--- src/rtl/vga_timing_gen.sv ---
// vga_timing_gen: parametrised VGA raster timing generator; in clk_50MHz, reset (async active-low), en; out pix_tick, x, y, video_on, hsync, vsync, line_start, frame_start, frame_count
module vga_timing_gen #(
  parameter int HD = 640,
  parameter int HF = 16,
  parameter int HS = 96,
  parameter int HB = 48,
  parameter int VD = 480,
  parameter int VF = 10,
  parameter int VS = 2,
  parameter int VB = 33,
  parameter int HSYNC_POL = 0,
  parameter int VSYNC_POL = 0,
  parameter int CLK_DIV = 2,
  parameter int CW = 12,
  parameter int FW = 16
) (
  input  logic          clk_50MHz,
  input  logic          reset,
  input  logic          en,
  output logic          pix_tick,
  output logic [CW-1:0] x,
  output logic [CW-1:0] y,
  output logic          video_on,
  output logic          hsync,
  output logic          vsync,
  output logic          line_start,
  output logic          frame_start,
  output logic [FW-1:0] frame_count
);
  localparam int HT = HD + HF + HS + HB;
  localparam int VT = VD + VF + VS + VB;
  localparam int DW = CLK_DIV > 1 ? $clog2(CLK_DIV) : 1;
  localparam logic [CW-1:0] X_LAST = CW'(HT - 1);
  localparam logic [CW-1:0] Y_LAST = CW'(VT - 1);
  if (CLK_DIV < 1 || HD == 0 || HS == 0 || VD == 0 || VS == 0 || HT > 2**CW || VT > 2**CW) begin : g_bad_params
    $error("vga_timing_gen: illegal parameter set");
  end
  logic [DW-1:0] div_q, div_d;
  logic [CW-1:0] x_q, x_d, y_q, y_d;
  logic [FW-1:0] fc_q, fc_d;
  logic video_q, video_d, hsync_q, hsync_d, vsync_q, vsync_d;
  logic line_q, line_d, frame_q, frame_d, x_wrap;
  always_comb begin
    pix_tick = en && div_q == DW'(CLK_DIV - 1);
    x_wrap = pix_tick && x_q == X_LAST;
    div_d = !en ? div_q : pix_tick ? '0 : div_q + 1'b1;
    x_d = !pix_tick ? x_q : x_wrap ? '0 : x_q + 1'b1;
    y_d = !x_wrap ? y_q : y_q == Y_LAST ? '0 : y_q + 1'b1;
    video_d = int'(x_d) < HD && int'(y_d) < VD;
    hsync_d = (int'(x_d) >= HD + HF && int'(x_d) < HD + HF + HS) ? HSYNC_POL[0] : !HSYNC_POL[0];
    vsync_d = (int'(y_d) >= VD + VF && int'(y_d) < VD + VF + VS) ? VSYNC_POL[0] : !VSYNC_POL[0];
    line_d = x_wrap;
    frame_d = x_wrap && y_q == Y_LAST;
    fc_d = fc_q + FW'(frame_d);
  end
  always_ff @(posedge clk_50MHz or negedge reset) begin
    if (!reset) begin
      div_q <= '0;
      x_q <= X_LAST;
      y_q <= Y_LAST;
      video_q <= 1'b0;
      hsync_q <= !HSYNC_POL[0];
      vsync_q <= !VSYNC_POL[0];
      line_q <= 1'b0;
      frame_q <= 1'b0;
      fc_q <= '0;
    end else begin
      div_q <= div_d;
      x_q <= x_d;
      y_q <= y_d;
      video_q <= video_d;
      hsync_q <= hsync_d;
      vsync_q <= vsync_d;
      line_q <= line_d;
      frame_q <= frame_d;
      fc_q <= fc_d;
    end
  end
  assign x = x_q;
  assign y = y_q;
  assign video_on = video_q;
  assign hsync = hsync_q;
  assign vsync = vsync_q;
  assign line_start = line_q;
  assign frame_start = frame_q;
  assign frame_count = fc_q;
endmodule

--- config.mk ---
export PLATFORM = asap7
export DESIGN_NAME = vga_timing_gen
export DESIGN_NICKNAME = d
export VERILOG_FILES = /design/src/rtl/vga_timing_gen.sv
export SDC_FILE = /design/constraint.sdc
export NUM_CORES = 1
export LEC_CHECK = 0
export BUFFER_PORTS_ARGS = -buffer_cell BUFx2_ASAP7_75t_R
export CORE_UTILIZATION = 25
export CORNER = TC
export DETAILED_ROUTE_END_ITERATION = 8
export PLACE_DENSITY = 0.47
export SYNTH_ARGS = -nofsm -noshare
export SYNTH_HDL_FRONTEND = slang
export SYNTH_SLANG_ARGS = --single-unit
--- constraint.sdc ---
# times in ps, capacitances in fF
create_clock -name clk_50MHz -period 720 [get_ports clk_50MHz]
set_input_delay 72 -clock clk_50MHz [delete_from_list [all_inputs] [get_ports clk_50MHz]]
set_output_delay 72 -clock clk_50MHz [all_outputs]
set_load 2 [all_outputs]
==> flow_summary.yaml, run 1 <==
status:
  status: "completed"
critical_path:
  end_kind: "flip-flop"
  cp_slowest_stage_delay_ps: 81
  worstSetupStartpointType: "flip-flop"
  worstPathArrival_ps: 419
  path_buf_inv: 0
  cp_max_fo: 10
  worst_path_max_delay_cell: "OR5x1"
  path_common_cell: "OR5x1"
  path_class: "flip-flop to flip-flop"
  cp_cell_sequence: "OR5x1, OR3x1, OR4x2, OR5x1, XNOR2x1"
  critPathTopFamily: "simple AND/OR/NAND/NOR gates"
  crit_required_ps: 762
cts:
  cts_buffer_depth: 2
  hold_buffers: 0
  clock_latency_ps: 60
  ctsResizeCount: 0
  cts.sinks: 46
  cts_tree: "built"
  postCtsSetupBuffers: 0
  worst_setup_hold_path_clk_slew_ps: 27
  cts_root_buffer: "BUFx4"
  h-tree-depth: 2
  cts_buffers: 5
drt:
  wl_per_cell_um: 1.79
  via_count: 2547
  drt_drc_violations_left: 0
  dr.pass1.iters: 2
  drtIter0Drc: 43
  wl_um: 768
  viasPerCell: 5.94
  detail-route-antenna-nets: 0
floorplanning:
  num_rows: 44
  initial_core_util: 0.254
  core_um2: 142
  io_pins: 49
  fp.dieArea_um2: 197
  die_w_um: 14.0
  fp.dieH_um: 14.0
final_layout:
  drive_gt1_frac: 0.302
  nets: 343
  n_antenna_cell: 0
  area_growth_pct: 22.8
  fillers: 713
global_route:
  grt_pass1_vias: 2331
  grt_pass1_wl_um: 1210
  overflow: 0
  grt_max_degree: 47
  groute.usage.overall: 0.0496
sta:
  setup_viol: 0
  fin_crit_sh: 0.525
  worst_pin_slew_ps: 168
  max_freq_mhz: 2650
  setup_tns_ps: 0
  slew_headroom: 0.475
  rsz0062_at_grt: "no"
  finClkSkew_ps: 3.13
  hold_viol: 0
  report.final.slew_viol_count: 0
  period_needed_ps: 378
  holdWs_ps: 44.4
logic_synthesis:
  synth-compound-area-share: 0.0613
  yosys-top-cells-count: "50 x INVx1, 46 x DFFASRHQNx1, 30 x XNOR2x2, 19 x OR4x1, 16 x OR3x1"
  yosys_warnings: 1
  async_flop_share: 1.00
  synthesis.area_um2: 36.1
  yosysUniqueCellTypes: 28
  synthTopCellsByArea: "DFFASRHQNx1 48%, XNOR2x2 13%, INVx1 6.1%"
  synth_flop_cell: "DFFASRHQNx1"
  synth_seq_cells: 46
  synth_top_area_share: 0.483
  synth_simple_gate_area_frac: 0.235
  synthAdderAreaFrac: 0
  syn_area_per_cell_um2: 0.147
  yosys.area.top_type: "DFFASRHQNx1"
  yosysMostFrequentCell: "INVx1"
  synth_comb_area_leader: "simple AND/OR/NAND/NOR gates"
  synthesis.instances: 245
  yosysSeqAreaShare: 0.483
  synth-xor-area-share: 0.138
flow_run:
  cap_viol_max_count: 0
min_path:
  min_path_type: "primary input to async pin"
power_and_ir_drop:
  vdd_drop_max_v: 0.00130
  cellPowerDensity_nw_per_um2: 4400
  leakage_uw: 0.0266
placed_design:
  routabilityCongestion: 0.514
  port_buffers: 48
  hpwl_um: 574
-- cells in the final DEF, fill, tap and decap left out, types with 3 or more instances in the layout --
cell,synthesis,final
AO21x1,8,8
BUFx4,0,5
AND3x1,8,8
AND2x2,5,5
OR2x2,5,5
DFFASRHQNx1,46,46
INVx1,50,50
OAI21x1,6,6
TIEHIx1,1,46
OR5x1,11,11
NOR2x1,12,12
OR4x1,19,19
BUFx2,3,50
NAND2x1,6,6
XNOR2x2,30,30
OR3x1,16,16
INVx2,3,3
-- cells by family (layout without fill, tap and decap cells) --
logic type      after synthesis  in the layout
compound gates               20             20
other cells                   1             46
simple gates                 88             88
buf+inv                      59            110
flops                        46             46
xor+xnor                     31             31
-- layout make-up --
cell class | count | area [um^2] | area share
timing repair buffer | 49 | 3.59 | 0.0808
tap | 88 | 2.57 | 0.0578
sequential | 46 | 17.4 | 0.393
clock buffer | 7 | 0.656 | 0.0148
tie | 46 | 2.01 | 0.0453
inverter | 53 | 2.36 | 0.0532
clock inverter | 1 | 0.0729 | 0.00164
multi-input combinational | 139 | 15.7 | 0.353
-- metal layers --
layer / wire (um) / GRT usage
M7: 0 / 0
M6: 0 / 0
M5: 29 / 0.0195
M4: 59 / 0.0203
M3: 360 / 0.0913
M2: 319 / 0.113
-- worst paths after layout --
kind / from / to / slack [ps] / cells after the start
max reg2reg: x[0] / frame_count[7] / 342 / 5
min in group clk_50MHz: en / div_q / 46 / 2
max in group asynchronous: reset / vsync / 586 / 2
max: x[0] / frame_count[7] / 342 / 5
min: reset / frame_count[10] / 44 / 2
min reg2reg: frame_count[1] / frame_count[2] / 76 / 2
-- power by group --
part / switching, uW / internal (uW) / total (uW)
clock: 25.2 / 15.9 / 41.1
sequential: 14.9 / 74.6 / 89.5
combinational: 34.6 / 30.2 / 64.7
-- flip-flops by register name (all words and copies together), names as in the netlist --
name	count
y	12
frame_start	1
x	12
vsync	1
hsync	1
div_q	1
video_on	1
frame_count	16
line_start	1
-- per-stage QoR --
step | util | instance area [um^2] | power [uW] | instances | setup slack, ps
floorplan | - | 38.1 | 139 | 290 | 371
global placement | 0.307 | 43.7 | 157 | 421 | 318
detailed placement | 0.307 | 43.7 | 157 | 421 | 311
CTS | 0.312 | 44.4 | 198 | 429 | 342
global route | 0.312 | 44.4 | 203 | 429 | 329
finish | 0.312 | 44.4 | 195 | 429 | 342
No activity file was read; power rests on OpenSTA's default activity.
==> run 2: changes to the inputs <==
PLACE_DENSITY = 0.48   (was 0.47)
clock period = 340 ps   (was 720 ps; I/O delays follow)
==> run 2 against run 1 <==
Compared with the run above: clock power rose by 140%; register-to-register slack got worse by 330 ps; non-clock buffer count rose by 28; worst hold slack got worse by 39 ps; wire length rose by 2.2%; critical endpoint is now frame_count[8].
==> flow_summary.yaml, run 2 (synthesis gave the netlist of run 1 again) <==
final_layout:
  fin_cells: 457
  final_common_cell: "INVx1"
  multiInputGateArea_um2: 15.7
  drive_gt1_frac: 0.360
  fillers: 731
  area_growth_pct: 30.2
  final_cell_mix: "49 x INVx1, 48 x BUFx2, 46 x DFFASRHQNx1, 46 x TIEHIx1, 30 x XNOR2x2"
  register_area_um2: 17.4
  n_antenna_cell: 0
  nets: 371
  largest_reg_flops: 16
  utilization: 0.330
placed_design:
  place_inst: 449
  hpwl_um: 621
  port_buffers: 48
  routabilityCongestion: 0.524
drt:
  top_layer_used: "M5"
  dr_wl_m4_um: 53
  drt-m2-wl_um: 333
  viasPerCell: 5.79
  via_count: 2645
  drtIter0Drc: 28
  dr.pass1.iters: 4
  detail-route-antenna-nets: 0
  routed-wl-m3_um: 367
  drt_drc_violations_left: 0
  wl_per_cell_um: 1.72
  wl_um: 785
power_and_ir_drop:
  vdd_drop_max_v: 0.00246
  cellPowerDensity_nw_per_um2: 9530
  leakage_uw: 0.0309
cts:
  worst_setup_hold_path_clk_slew_ps: 28
  cts_buffers: 5
  postCtsSetupBuffers: 0
  clock_latency_ps: 61
  hold_buffers: 0
  cts_root_buffer: "BUFx4"
  cts_tree: "built"
  cts_buffer_depth: 2
  h-tree-depth: 2
  cts.sinks: 46
global_route:
  grt_pass1_wl_um: 1250
  grt_max_degree: 41
  grt_pass1_vias: 2519
  overflow: 0
  groute.usage.overall: 0.0508
sta:
  setup_tns_ps: 0
  max_freq_mhz: 3020
  holdWs_ps: 5.15
  fin_crit_sh: 0.974
  report.final.slew_viol_count: 0
  slew_headroom: 0.359
  period_needed_ps: 331
  finClkSkew_ps: 5.30
  rsz0062_at_grt: "no"
  hold_viol: 0
  worst_pin_slew_ps: 205
  setup_viol: 0
flow_run:
  cap_viol_max_count: 0
min_path:
  min_path_type: "primary input to async pin"
critical_path:
  worstPathArrival_ps: 375
  worstSetupStartpointType: "flip-flop"
  path_class: "flip-flop to flip-flop"
  crit_required_ps: 384
  cp_max_fo: 9
  end_kind: "flip-flop"
floorplanning:
  core_um2: 142
  die_w_um: 14.0
  num_rows: 44
  initial_core_util: 0.254
  fp.dieArea_um2: 197
  io_pins: 49
  fp.dieH_um: 14.0
status:
  status: "completed"
run 2: metrics by stage:
stage / area (um^2) / power (uW) / worst slack [ps]
after CTS: 47.0 / 453 / 7.13
after detailed placement: 46.1 / 354 / 5.86
after global routing: 47.0 / 467 / 1.05
after global placement: 46.1 / 354 / 9.90
final: 47.0 / 448 / 8.93
after floorplan: 38.1 / 295 / 0.0699
run 2: power breakdown:
group | internal, uW | switching (uW) | leakage (uW) | total [uW]
Clock | 42.4 | 57.6 | 0.00113 | 100
Sequential | 158 | 17.5 | 0.00808 | 175
Combinational | 82.4 | 90.9 | 0.0217 | 173
Total | 283 | 166 | 0.0309 | 448
run 2: critical path: stages, from the launching register on:
cell,delay [ps]
DFFASRHQNx1,66
NAND2x1,19
OR5x1,54
OR3x1,54
OR5x1,57
OR3x1,34
XNOR2x2,30
run 2: path summary, 6_finish.rpt:
| kind | startpoint | endpoint | slack (ps) | cells after the start |
|---|---|---|---|---|
| max in group asynchronous | reset | video_on | 231 | 2 |
| worst min register to register | frame_count[1] | frame_count[2] | 76 | 2 |
| min in group clk_50MHz | en | div_q | 6 | 2 |
| worst max-delay path | x[10] | frame_count[8] | 9 | 6 |
| worst min-delay path | reset | frame_count[8] | 5 | 1 |
| worst max register to register | x[10] | frame_count[8] | 9 | 6 |
run 2: final cells by class:
class | count | area share
flip-flops and latches | 46 | 0.371
multi-input cells | 139 | 0.334
repair buffers | 77 | 0.128
well taps | 88 | 0.0546
inverters | 53 | 0.0505
tie cells | 46 | 0.0428
clock buffers | 6 | 0.0152
clock inverters | 2 | 0.00403
run 2: layer usage:
layer | global-route usage | vias up
M1 | - | 1007
M4 | 0.0236 | 35
M2 | 0.112 | 1488
M6 | 0 | 0
M5 | 0.0180 | 0
M7 | 0 | -
M3 | 0.0961 | 115
run 2: timing repair:
item,in CTS,in global routing
setup endpoints to repair,0,1
gates resized for setup,0,1
hold endpoints to repair,0,0
